File: src/rtl/cla_adder_pipe.sv
// cla_adder_pipe: three-stage carry-lookahead adder/subtractor.
// S0 conditions operands, S1 forms g/p and group G/P, S2 resolves carries.
module cla_adder_pipe #(
    parameter int WIDTH = 16,
    parameter int GROUP = 4
) (
    input  logic             clk,
    input  logic             reset,
    input  logic             en,
    input  logic             in_valid,
    input  logic [WIDTH-1:0] d1,
    input  logic [WIDTH-1:0] d2,
    input  logic             Cin,
    input  logic             sub,
    output logic             out_valid,
    output logic [WIDTH-1:0] sum,
    output logic             Cout,
    output logic             ovf
);
    localparam int NG = WIDTH / GROUP;

    logic [WIDTH-1:0] a_s0;
    logic [WIDTH-1:0] b_s0;
    logic             c_s0;
    logic             v_s0;

    always_ff @(posedge clk) begin
        if (reset) begin
            a_s0 <= '0;
            b_s0 <= '0;
            c_s0 <= 1'b0;
            v_s0 <= 1'b0;
        end else if (en) begin
            a_s0 <= d1;
            b_s0 <= d2 ^ {WIDTH{sub}};
            c_s0 <= Cin ^ sub;
            v_s0 <= in_valid;
        end
    end

    logic [WIDTH-1:0] g_c;
    logic [WIDTH-1:0] p_c;
    logic [NG-1:0]    gg_c;
    logic [NG-1:0]    pg_c;

    always_comb begin
        logic t;
        t    = 1'b0;
        g_c  = a_s0 & b_s0;
        p_c  = a_s0 ^ b_s0;
        gg_c = '0;
        pg_c = '1;
        for (int j = 0; j < NG; j++) begin
            for (int i = 0; i < GROUP; i++) begin
                pg_c[j] = pg_c[j] & p_c[j*GROUP+i];
                t = g_c[j*GROUP+i];
                for (int k = i + 1; k < GROUP; k++)
                    t = t & p_c[j*GROUP+k];
                gg_c[j] = gg_c[j] | t;
            end
        end
    end

    logic [WIDTH-1:0] p_s1;
    logic [WIDTH-1:0] g_s1;
    logic [NG-1:0]    gg_s1;
    logic [NG-1:0]    pg_s1;
    logic             c_s1;
    logic             v_s1;

    always_ff @(posedge clk) begin
        if (reset) begin
            p_s1  <= '0;
            g_s1  <= '0;
            gg_s1 <= '0;
            pg_s1 <= '0;
            c_s1  <= 1'b0;
            v_s1  <= 1'b0;
        end else if (en) begin
            p_s1  <= p_c;
            g_s1  <= g_c;
            gg_s1 <= gg_c;
            pg_s1 <= pg_c;
            c_s1  <= c_s0;
            v_s1  <= v_s0;
        end
    end

    logic [NG:0]      cg_c;
    logic [WIDTH-1:0] cb_c;
    logic [WIDTH-1:0] sum_c;
    logic             unused_gtop;

    // Every carry is a flat sum of products; nothing ripples.
    always_comb begin
        logic t;
        logic acc;
        t           = 1'b0;
        acc         = 1'b0;
        cg_c        = '0;
        cb_c        = '0;
        unused_gtop = 1'b0;
        cg_c[0]     = c_s1;
        for (int j = 0; j < NG; j++) begin
            acc = c_s1;
            for (int k = 0; k <= j; k++)
                acc = acc & pg_s1[k];
            for (int i = 0; i <= j; i++) begin
                t = gg_s1[i];
                for (int k = i + 1; k <= j; k++)
                    t = t & pg_s1[k];
                acc = acc | t;
            end
            cg_c[j+1] = acc;
        end
        for (int j = 0; j < NG; j++) begin
            for (int b = 0; b < GROUP; b++) begin
                acc = cg_c[j];
                for (int k = 0; k < b; k++)
                    acc = acc & p_s1[j*GROUP+k];
                for (int i = 0; i < b; i++) begin
                    t = g_s1[j*GROUP+i];
                    for (int k = i + 1; k < b; k++)
                        t = t & p_s1[j*GROUP+k];
                    acc = acc | t;
                end
                cb_c[j*GROUP+b] = acc;
            end
            unused_gtop = unused_gtop ^ g_s1[j*GROUP+GROUP-1];
        end
        sum_c = p_s1 ^ cb_c;
    end

    // Results only load for valid tokens so bubbles leave them held.
    always_ff @(posedge clk) begin
        if (reset) begin
            out_valid <= 1'b0;
            sum       <= '0;
            Cout      <= 1'b0;
            ovf       <= 1'b0;
        end else if (en) begin
            out_valid <= v_s1;
            if (v_s1) begin
                sum  <= sum_c;
                Cout <= cg_c[NG];
                ovf  <= cb_c[WIDTH-1] ^ cg_c[NG];
            end
        end
    end
endmodule

File: config.mk
export PLATFORM = asap7
export DESIGN_NAME = cla_adder_pipe
export DESIGN_NICKNAME = d
export VERILOG_FILES = /design/src/rtl/cla_adder_pipe.sv
export SDC_FILE = /design/constraint.sdc
export NUM_CORES = 1
export LEC_CHECK = 0
export ABC_AREA = 1
export BUFFER_PORTS_ARGS = -buffer_cell BUFx2_ASAP7_75t_R
export CAP_MARGIN = 5
export CORE_ASPECT_RATIO = 0.7
export CORE_MARGIN = 1
export CORE_UTILIZATION = 47
export CORNER = WC
export CTS_BUF_LIST = BUFx8_ASAP7_75t_R
export CTS_CLUSTER_SIZE = 25
export DETAILED_ROUTE_END_ITERATION = 8
export MAX_ROUTING_LAYER = M5
export PLACE_DENSITY = 0.71
export SETUP_SLACK_MARGIN = 5.0
export SYNTH_ARGS = -nofsm -noshare
export SYNTH_HDL_FRONTEND = slang
export SYNTH_SLANG_ARGS = --single-unit
File: constraint.sdc
# times in ps, capacitances in fF
create_clock -name clk -period 340 [get_ports clk]
set_input_delay 51 -clock clk [delete_from_list [all_inputs] [get_ports clk]]
set_output_delay 51 -clock clk [all_outputs]
set_load 5 [all_outputs]
Word level (Yosys, flattened, before mapping)

Cells that the tools add are included.
W data, S select, Z words.

Register bits: 94
Input bits: 38
Logic and storage cells: 137

Bitwise operators: 122
Reductions and logical operators: 1

Operators with widths:

| operator          | count |
|---|---|
| $and A1 B1 Y1     | 70 |
| $xor A16 B16 Y16  | 3 |
| $or A1 B1 Y1      | 46 |
| $and A16 B16 Y16  | 1 |
| $reduce_and A2 Y1 | 1 |
| $xor A1 B1 Y1     | 2 |

Depth between registers and ports, before layout

Gate-level depths: netlist of the first run.

Depth in word-level cells: 13
Mapped depth: 9

Least setup slack after synthesis of the first run

No wires, ideal clock.

Path type: reg2reg
Start point: register c_s1
End point: register ovf
Arrival: 340.3 ps
Data required time: 310.0 ps
Setup slack: -30.3 ps
Stages on the path, launching flop included: 10
Buffers on the path: 0
Period minus slack after synthesis: 370.3 ps
Path through: DFFHQNx1 -> OAI21x1 -> AOI21x1 -> OAI21x1 -> AOI21x1 -> OAI21x1 -> NAND2x2 -> NAND2x1 -> AOI21x1 -> AOI21x1

Cells in the longest elaborated chain, start to end: 13
Elaborated cells on any way between the ends: 18

RTL lines:

| what                         | line | source |
|---|---|---|
| start, declared              | 68   | `logic c_s1;` |
| start signal, assigned       | 84   | `c_s1 <= c_s0;` |
| $and A1 B1 Y1 * (3 in a row) | 107  | `acc = acc & pg_s1[k];` |
| $or A1 B1 Y1 (3 in a row)    | 112  | `acc = acc \| t;` |
| $and A1 B1 Y1 (3 in a row)   | 120  | `acc = acc & p_s1[j*GROUP+k];` |
| $or A1 B1 Y1 (3 in a row)    | 125  | `acc = acc \| t;` |
| $xor A1 B1 Y1 *              | 146  | `ovf <= cb_c[WIDTH-1] ^ cg_c[NG];` |
| end signal, assigned         | 146  |  |
| end, declared                | 18   | `output logic ovf` |

Every way passes the cells marked *; elsewhere a longest branch is shown, timed or not.
A chain may end at the register's enable or synchronous reset.

Final worst setup path of the first run

Start point: register gg_s1[0]
End point: register ovf

Cells in the longest elaborated chain, start to end: 12
Elaborated cells on any way between the ends: 17

RTL lines:

| what                         | line | source |
|---|---|---|
| start, declared              | 66   | `logic [NG-1:0] gg_s1;` |
| start signal, assigned       | 82   | `gg_s1 <= gg_c;` |
| $and A1 B1 Y1 * (2 in a row) | 111  | `t = t & pg_s1[k];` |
| $or A1 B1 Y1 (3 in a row)    | 112  |  |
| $and A1 B1 Y1 (3 in a row)   | 120  |  |
| $or A1 B1 Y1 (3 in a row)    | 125  |  |
| $xor A1 B1 Y1 *              | 146  |  |

Marked as above.

==> results.sh, run 1 <==
export IMPL_slew_viol_final=0
export IMPL_period_minus_slack_ps=369
export IMPL_die_x_um=16.0
export IMPL_gp_congestion=0.589
export IMPL_dp_cells=600
export IMPL_setup_tns_ps=-163
export IMPL_ys_ff_latch=91
export IMPL_hold_depth=2
export IMPL_hold_path_class="in2reg"
export IMPL_cts_sinks=91
export IMPL_synth_seq_area_share=0.409
export IMPL_violations="setup timing"
export IMPL_routed_wl_um=1120
export IMPL_clk_path_buf_depth=2
export IMPL_diodes=0
export IMPL_path_max_fanout=3
export IMPL_grt_pass1_wl_um=1820
export IMPL_reg2reg_depth=9
export IMPL_syn_to_final_growth_pct=12.7
export IMPL_vias_per_cell=6.71
export IMPL_cts_hold_buf=0
export IMPL_cts_tree="built"
export IMPL_coreArea_um2=136
export IMPL_start_util=0.477
export IMPL_vias=4191
export IMPL_syn_nets=527
export IMPL_syn_avg_cell_area_um2=0.133
export IMPL_cap_violations=0
export IMPL_cts_clk_slew_worst_paths_ps=25
export IMPL_totalPowerFinal_uw=560
export IMPL_synth_cell_type_count=28
export IMPL_grt_max_degree=49
export IMPL_fillers=692
export IMPL_p_per_area_nw_per_um2=7660
export IMPL_portBuffers=56
export IMPL_dr_pass1_iters=3
export IMPL_grt_use_total=0.0972
export IMPL_required_ps=391
export IMPL_dieHeight_um=11.8
export IMPL_p_leak_nw=893
export IMPL_hold_violations=0
export IMPL_io_pins=57
export IMPL_mostFrequentLayoutCell="DFFHQNx1"
export IMPL_drc=0
export IMPL_reg2reg_setup_slack_ps=-29
export IMPL_critical_path_class="reg2reg"
export IMPL_dp_slack_ps=-30.9
export IMPL_synth_cells=489
export IMPL_setup_viol=9
export IMPL_start_kind="flop"
export IMPL_layout_drive_gt1_share=0.488
export IMPL_post_route_period_util=1.08
export IMPL_hpwl_um=842
export IMPL_max_slew_margin=0.527
export IMPL_worst_setup_path_end_kind="flop"
export IMPL_synth_warnings=1
export IMPL_instances_no_fill=625
export IMPL_overflow=0
export IMPL_tightestPinTransition_ps=151
export IMPL_fin_skew_ps=4.58
export IMPL_place_area_um2=70.1
export IMPL_layout_common_cells="91 x DFFHQNx1, 83 x BUFx2, 64 x OA21x2"
export IMPL_cp_arrival_ps=420
export IMPL_cts_buffers=9
export IMPL_fin_ws_ps=-28.9
export IMPL_root_buffer="BUFx8"
export IMPL_syn_area_um2=64.9
export IMPL_status="finished with violations"
export IMPL_finalInstanceArea_um2=73.1
export IMPL_ant_nets=0
export IMPL_rows=36
export IMPL_clk_latency_ps=77
export IMPL_dieArea_um2=190
export IMPL_detail_route_wl_per_cell_um=1.80
export IMPL_dr_first_iter_drc_count=73
export IMPL_first_global_vias=3830
export IMPL_ir_worst_vdd_uv=2950
export IMPL_rsz0062_at_grt="yes"
export IMPL_nets=587
export IMPL_ctsHtreeMaxLevel=3
export IMPL_fmax_mhz=2710
## sequential cells by signal (all words and copies together) (netlist names), 4 cells and up
register and cells:
gg_s1 4, pg_s1 4, p_s1 16, a_s0 16
g_s1 12, b_s0 16, sum 16
## power breakdown
part	internal, mW	leakage, nW	switching (mW)
Combinational	0.0600	604	0.0507
Clock	0.0881	38.8	0.0796
Sequential	0.268	251	0.0122
Total	0.417	893	0.142
## per-stage QoR
stage | utilization | hold WS (ps)
floorplan | - | 64.2
global placement | 0.516 | 78.2
detailed placement | 0.516 | 77.3
CTS | 0.536 | 7.93
global route | 0.538 | 5.82
finish | 0.538 | 9.33
## per-layer routing
layer,global-route usage,routed length (µm),up-vias
M1,-,-,1712
M4,0.0256,76,29
M6,-,0,0
M3,0.122,449,178
M5,0.0165,21,0
M2,0.203,577,2272
M7,-,0,-
## cell type report
type                       count  area (µm²)  share of cell area
timing repair buffer         100        7.83               0.107
sequential                    91        26.5               0.363
multi-input combinational    286        31.6               0.433
clock buffer                  11        1.92              0.0263
inverter                      61        2.89              0.0395
tap                           72        2.10              0.0287
clock inverter                 4       0.219             0.00299
## logic make-up after synthesis
| family | Yosys count | synth area share |
|---|---|---|
| xor gates and xnor gates | 39 | 0.0964 |
| and+or+nand+nor | 62 | 0.0850 |
| DFF | 91 | 0.409 |
| AOI/OAI and AO/OA | 185 | 0.306 |
| buffers and inverters | 112 | 0.103 |
## cell usage after synthesis, drive strengths merged
master   n  area, µm²
DFFHQN  91       26.5
OA21    64       6.53
INV     61       2.86
BUF     51       3.83
AO21    41       3.60
AOI21   39       4.55
OA211   26       3.03
XOR2    26       4.17
NAND2   21       1.90
AND2    16       1.40
NOR2    16       1.40
XNOR2   13       2.08
OAI21    6      0.700
AO32     4      0.467
AOI221   4      0.816
OR2      4      0.350
OR3      2      0.175
OR4      2      0.204
AND3     1     0.0875
AOI211   1      0.175
## what timing repair did
| action | in CTS | in global routing |
|---|---|---|
| setup buffers | 7 | 3 |
| setup endpoints to repair | 8 | 13 |
| gates resized for setup | 1 | 5 |
| pin swaps | 8 | 4 |
## worst paths after layout
path | to | start
min reg2reg | c_s1 | c_s0
max | ovf | gg_s1[0]
max reg2reg | ovf | gg_s1[0]
min | a_s0[14] | d1[14]
## worst max-delay path, stage by stage, from the launching register on
cell and delay, ps:
DFFHQNx1 87, OAI21x1 34, AOI21x1 33, OAI21x1 25, AOI21x1 27, OAI21x1 32
NAND2x2 27, NAND2x1 20, OR2x2 40, AOI21x1 17
Note: power is estimated with default switching activity, not from simulation.
==> inputs of run 2 (changes only) <==
Settings changed: SETUP_SLACK_MARGIN 5.0 to not set.
==> results.sh, run 2 (synthesis gave the netlist of run 1 again) <==
export IMPL_status="finished with violations"
export IMPL_violations="setup timing"
export IMPL_post_route_util=0.537
export IMPL_ant_nets=0
export IMPL_slew_viol_final=0
export IMPL_cts_hold_buf=0
export IMPL_hold_violations=0
export IMPL_path_max_fanout=3
export IMPL_fin_skew_ps=4.59
export IMPL_fin_ws_ps=-29.1
export IMPL_cts_sinks=91
export IMPL_fillers=694
export IMPL_fmax_mhz=2710
export IMPL_setup_tns_ps=-170
export IMPL_overflow=0
export IMPL_period_minus_slack_ps=369
export IMPL_layout_common_cells="91 x DFFHQNx1, 84 x BUFx2, 64 x OA21x2"
export IMPL_cap_violations=0
export IMPL_ir_worst_vdd_uv=2950
export IMPL_reg2reg_depth=9
export IMPL_dr_pass1_iters=3
export IMPL_dieHeight_um=11.8
export IMPL_finalInstanceArea_um2=73.0
export IMPL_reg2reg_setup_slack_ps=-29
export IMPL_portBuffers=56
export IMPL_cp_num_buf_inv=0
export IMPL_root_buffer="BUFx8"
export IMPL_cts_tree="built"
export IMPL_place_area_um2=70.1
export IMPL_die_x_um=16.0
export IMPL_max_slew_margin=0.527
export IMPL_cts_clk_slew_worst_paths_ps=25
export IMPL_rsz0062_at_grt="yes"
export IMPL_ctsHtreeMaxLevel=3
export IMPL_p_per_area_nw_per_um2=7670
export IMPL_io_pins=57
export IMPL_hpwl_um=842
export IMPL_drc=0
export IMPL_crit_start="gg_s1[0]"
export IMPL_grt_pass1_wl_um=1820
export IMPL_mostFrequentLayoutCell="DFFHQNx1"
export IMPL_dp_slack_ps=-30.9
export IMPL_totalPowerFinal_uw=560
export IMPL_dieArea_um2=190
export IMPL_routed_wl_um=1120
export IMPL_gp_congestion=0.589
export IMPL_layout_drive_gt1_share=0.487
export IMPL_rows=36
export IMPL_p_leak_nw=891
export IMPL_required_ps=391
export IMPL_holdPathEnd="a_s0[14]"
export IMPL_cpPeakStageDelay_ps=87
export IMPL_hold_path_class="in2reg"
export IMPL_register_area_um2=26.5
export IMPL_grt_max_degree=49
export IMPL_clk_latency_ps=77
export IMPL_tightestPinTransition_ps=151
export IMPL_cp_arrival_ps=420
export IMPL_crit_path_top_delay_cell="DFFHQNx1"
export IMPL_worstPathCellList="OAI21x1 -> AOI21x1 -> OAI21x1 -> AOI21x1 -> OAI21x1 -> NAND2x2 -> NAND2x1 -> OR2x2 -> AOI21x1"
export IMPL_worst_setup_path_end_kind="flop"
export IMPL_hp_start="d1[14]"
export IMPL_cts_buffers=9
export IMPL_hold_depth=2
export IMPL_path_depth=9
export IMPL_start_kind="flop"
export IMPL_vias=4186
export IMPL_diodes=0
export IMPL_post_route_period_util=1.09
export IMPL_critPathTopFamily="compound AO/OA/AOI/OAI gates"
export IMPL_detail_route_wl_per_cell_um=1.80
export IMPL_vias_per_cell=6.71
export IMPL_regToRegStartpoint="gg_s1[0]"
export IMPL_syn_to_final_growth_pct=12.6
export IMPL_critical_path_class="reg2reg"
export IMPL_first_global_vias=3830
export IMPL_setup_viol=9
export IMPL_nets=586
export IMPL_coreArea_um2=136
export IMPL_start_util=0.477
export IMPL_multi_input_area_um2=31.6
export IMPL_grt_use_total=0.0972
export IMPL_clk_path_buf_depth=2
export IMPL_rr_endpoint="ovf"
export IMPL_dr_first_iter_drc_count=69
[run 2: cell count changes in the layout (fill, tap and decap cells not counted), sizes merged]
cell,delta
BUF,-1
[run 2: power by group]
group / switching (mW) / internal [mW] / total (mW)
clock network: 0.0798 / 0.0881 / 0.168
registers: 0.0122 / 0.268 / 0.281
logic: 0.0507 / 0.0598 / 0.111
[run 2: how the worst max path moves through the flow]
stage / to / slack [ps]
floorplan: ovf / -27
global placement: ovf / -20
detailed placement: ovf / -31
CTS: ovf / -26
global route: ovf / -50
finish: ovf / -29
[run 2: final cells by class]
| type | instances | share of cell area |
|---|---|---|
| Sequential cell | 91 | 0.363 |
| Clock inverter | 4 | 0.00299 |
| Timing Repair Buffer | 99 | 0.106 |
| Tap cell | 72 | 0.0287 |
| Inverter | 61 | 0.0395 |
| Multi-Input combinational cell | 286 | 0.433 |
| Clock buffer | 11 | 0.0264 |
[run 2: layer usage]
| metal | up-vias | routed length [µm] | global-route usage |
|---|---|---|---|
| M1 | 1710 | - | - |
| M2 | 2268 | 581 | 0.203 |
| M3 | 179 | 447 | 0.122 |
| M4 | 29 | 74 | 0.0256 |
| M5 | 0 | 21 | 0.0165 |
| M6 | 0 | 0 | - |
| M7 | - | 0 | - |
[run 2: stage by stage]
| stage | hold WS, ps | std cells |
|---|---|---|
| 3_5_place_dp | 77.3 | 600 |
| 6_report | 9.31 | 624 |
| 2_1_floorplan | 64.2 | 489 |
| 4_1_cts | 7.93 | 622 |
| 3_3_place_gp | 78.2 | 600 |
| 5_1_grt | 5.82 | 624 |
[run 2: what timing repair did]
action	in CTS	in global routing
endpoints found under the setup margin	7	10
gates resized for setup	1	3
pin swaps	6	4
setup buffers	7	2
hold endpoints to repair	0	0
==> inputs of run 3 (changes only) <==
--- a/config.mk
+++ b/config.mk
@@ -17,5 +17,5 @@
 export DETAILED_ROUTE_END_ITERATION = 8
 export MAX_ROUTING_LAYER = M5
-export PLACE_DENSITY = 0.71
+export PLACE_DENSITY = 0.68
 export SYNTH_ARGS = -nofsm -noshare
 export SYNTH_HDL_FRONTEND = slang
==> constraint.sdc (replaced) <==
# times in ps, capacitances in fF
create_clock -name clk -period 434 [get_ports clk]
set_input_delay 43.4 -clock clk [delete_from_list [all_inputs] [get_ports clk]]
set_output_delay 43.4 -clock clk [all_outputs]
set_load 5 [all_outputs]
==> results.sh, run 3 (synthesis gave the netlist of run 1 again) <==
export IMPL_cpPeakStageDelay_ps=89
export IMPL_whs_ps=4.40
export IMPL_grt_use_total=0.0949
export IMPL_ir_worst_vdd_uv=1860
export IMPL_vias_per_cell=6.72
export IMPL_syn_to_final_growth_pct=8.92
export IMPL_max_slew_margin=0.340
export IMPL_start_kind="flop"
export IMPL_gp_congestion=0.584
export IMPL_layout_drive_gt1_share=0.461
export IMPL_portBuffers=56
export IMPL_dp_slack_ps=43.7
export IMPL_clk_path_buf_depth=2
export IMPL_grt_max_degree=55
export IMPL_p_leak_nw=843
export IMPL_hold_violations=0
export IMPL_fin_ws_ps=38.0
export IMPL_grt_pass1_wl_um=1790
export IMPL_nets=557
export IMPL_slew_viol_final=0
export IMPL_mostFrequentLayoutCell="DFFHQNx1"
export IMPL_rsz0062_at_grt="no"
export IMPL_cp_arrival_ps=446
export IMPL_root_buffer="BUFx8"
export IMPL_fmax_mhz=2530
export IMPL_setup_tns_ps=0
export IMPL_dr_first_iter_drc_count=64
export IMPL_first_global_vias=3873
export IMPL_routed_wl_um=1080
export IMPL_layout_common_cells="91 x DFFHQNx1, 65 x BUFx2, 64 x OA21x2"
export IMPL_p_per_area_nw_per_um2=6200
export IMPL_cap_violations=0
export IMPL_overflow=0
export IMPL_cts_sinks=91
export IMPL_cts_setup_buffers=0
export IMPL_critical_path_class="reg2reg"
export IMPL_diodes=0
export IMPL_dieArea_um2=190
export IMPL_dr_pass1_iters=4
export IMPL_path_max_fanout=3
export IMPL_cts_tree="built"
export IMPL_period_minus_slack_ps=396
export IMPL_hpwl_um=755
export IMPL_worst_setup_path_end_kind="flop"
export IMPL_die_x_um=16.0
export IMPL_detail_route_wl_per_cell_um=1.81
export IMPL_post_route_period_util=0.912
export IMPL_io_pins=57
export IMPL_cts_clk_slew_worst_paths_ps=26
export IMPL_tightestPinTransition_ps=211
export IMPL_drc=0
export IMPL_coreArea_um2=136
export IMPL_clk_latency_ps=77
export IMPL_hold_path_class="in2reg"
export IMPL_crit_path_top_delay_cell="DFFHQNx1"
export IMPL_cts_buffers=9
export IMPL_setup_viol=0
export IMPL_rows=36
export IMPL_ant_nets=0
export IMPL_required_ps=484
export IMPL_totalPowerFinal_uw=438
export IMPL_status="completed"
export IMPL_ctsHtreeMaxLevel=3
export IMPL_dieHeight_um=11.8
export IMPL_worstPathCellList="OAI21x1 -> AOI21x1 -> OAI21x1 -> AOI21x1 -> OAI21x1 -> NAND2x2 -> NAND2x1 -> OR2x2 -> AOI21x1"
export IMPL_vias=3999
export IMPL_start_util=0.477
export IMPL_fin_skew_ps=4.87
==> run 3: cell count changes in the layout (fill, tap and decap cells not counted), sizes merged <==
cell	change
INV	-1
BUF	-28
==> run 3: final timing paths <==
path	startpoint	end	slack (ps)	depth (start not counted)
max reg2reg	gg_s1[0]	ovf	38	9
min reg2reg	v_s0	v_s1	82	1
max	gg_s1[0]	ovf	38	9
min	d1[4]	a_s0[4]	4	2
==> run 3: what timing repair did <==
action	in CTS	in global routing
endpoints found under the hold margin	3	0
hold buffers	3	0
resized for setup	0	0
==> run 3: critical path: cells and delay by family (launching register included) <==
family           cells  cell delay [ps]
AO/OA/AOI/OAI        6              187
flip-flops           1               89
AND/OR/NAND/NOR      3               90
==> run 3: per-stage QoR <==
stage	instance area [µm²]	cells	utilization
4_1_cts	70.7	595	0.520
6_report	70.7	595	0.520
5_1_grt	70.7	595	0.520
3_5_place_dp	68.2	577	0.502
3_3_place_gp	68.2	577	0.502
2_1_floorplan	64.9	489	-
==> run 3: report_power, final <==
group,switching (mW),internal (mW)
logic,0.0375,0.0429
registers,0.00980,0.210
clock network,0.0621,0.0744
total,0.109,0.328
==> run 3: layout make-up <==
class                      instances  area (µm²)
clock inverter                     3       0.160
tap                               72        2.10
inverter                          61        2.89
fill                             719        65.3
multi-input combinational        286        31.6
clock buffer                      12        2.10
sequential                        91        26.5
timing repair buffer              70        5.23
==> run 3: per-layer routing <==
layer | global-route usage | share of wire | vias to the layer above | wire [µm]
M6 | - | 0 | 0 | 0
M3 | 0.131 | 0.43 | 162 | 462
M7 | - | 0 | - | 0
M2 | 0.181 | 0.48 | 2148 | 517
M5 | 0.0223 | 0.032 | 0 | 34
M4 | 0.0239 | 0.059 | 37 | 64
M1 | - | - | 1652 | -
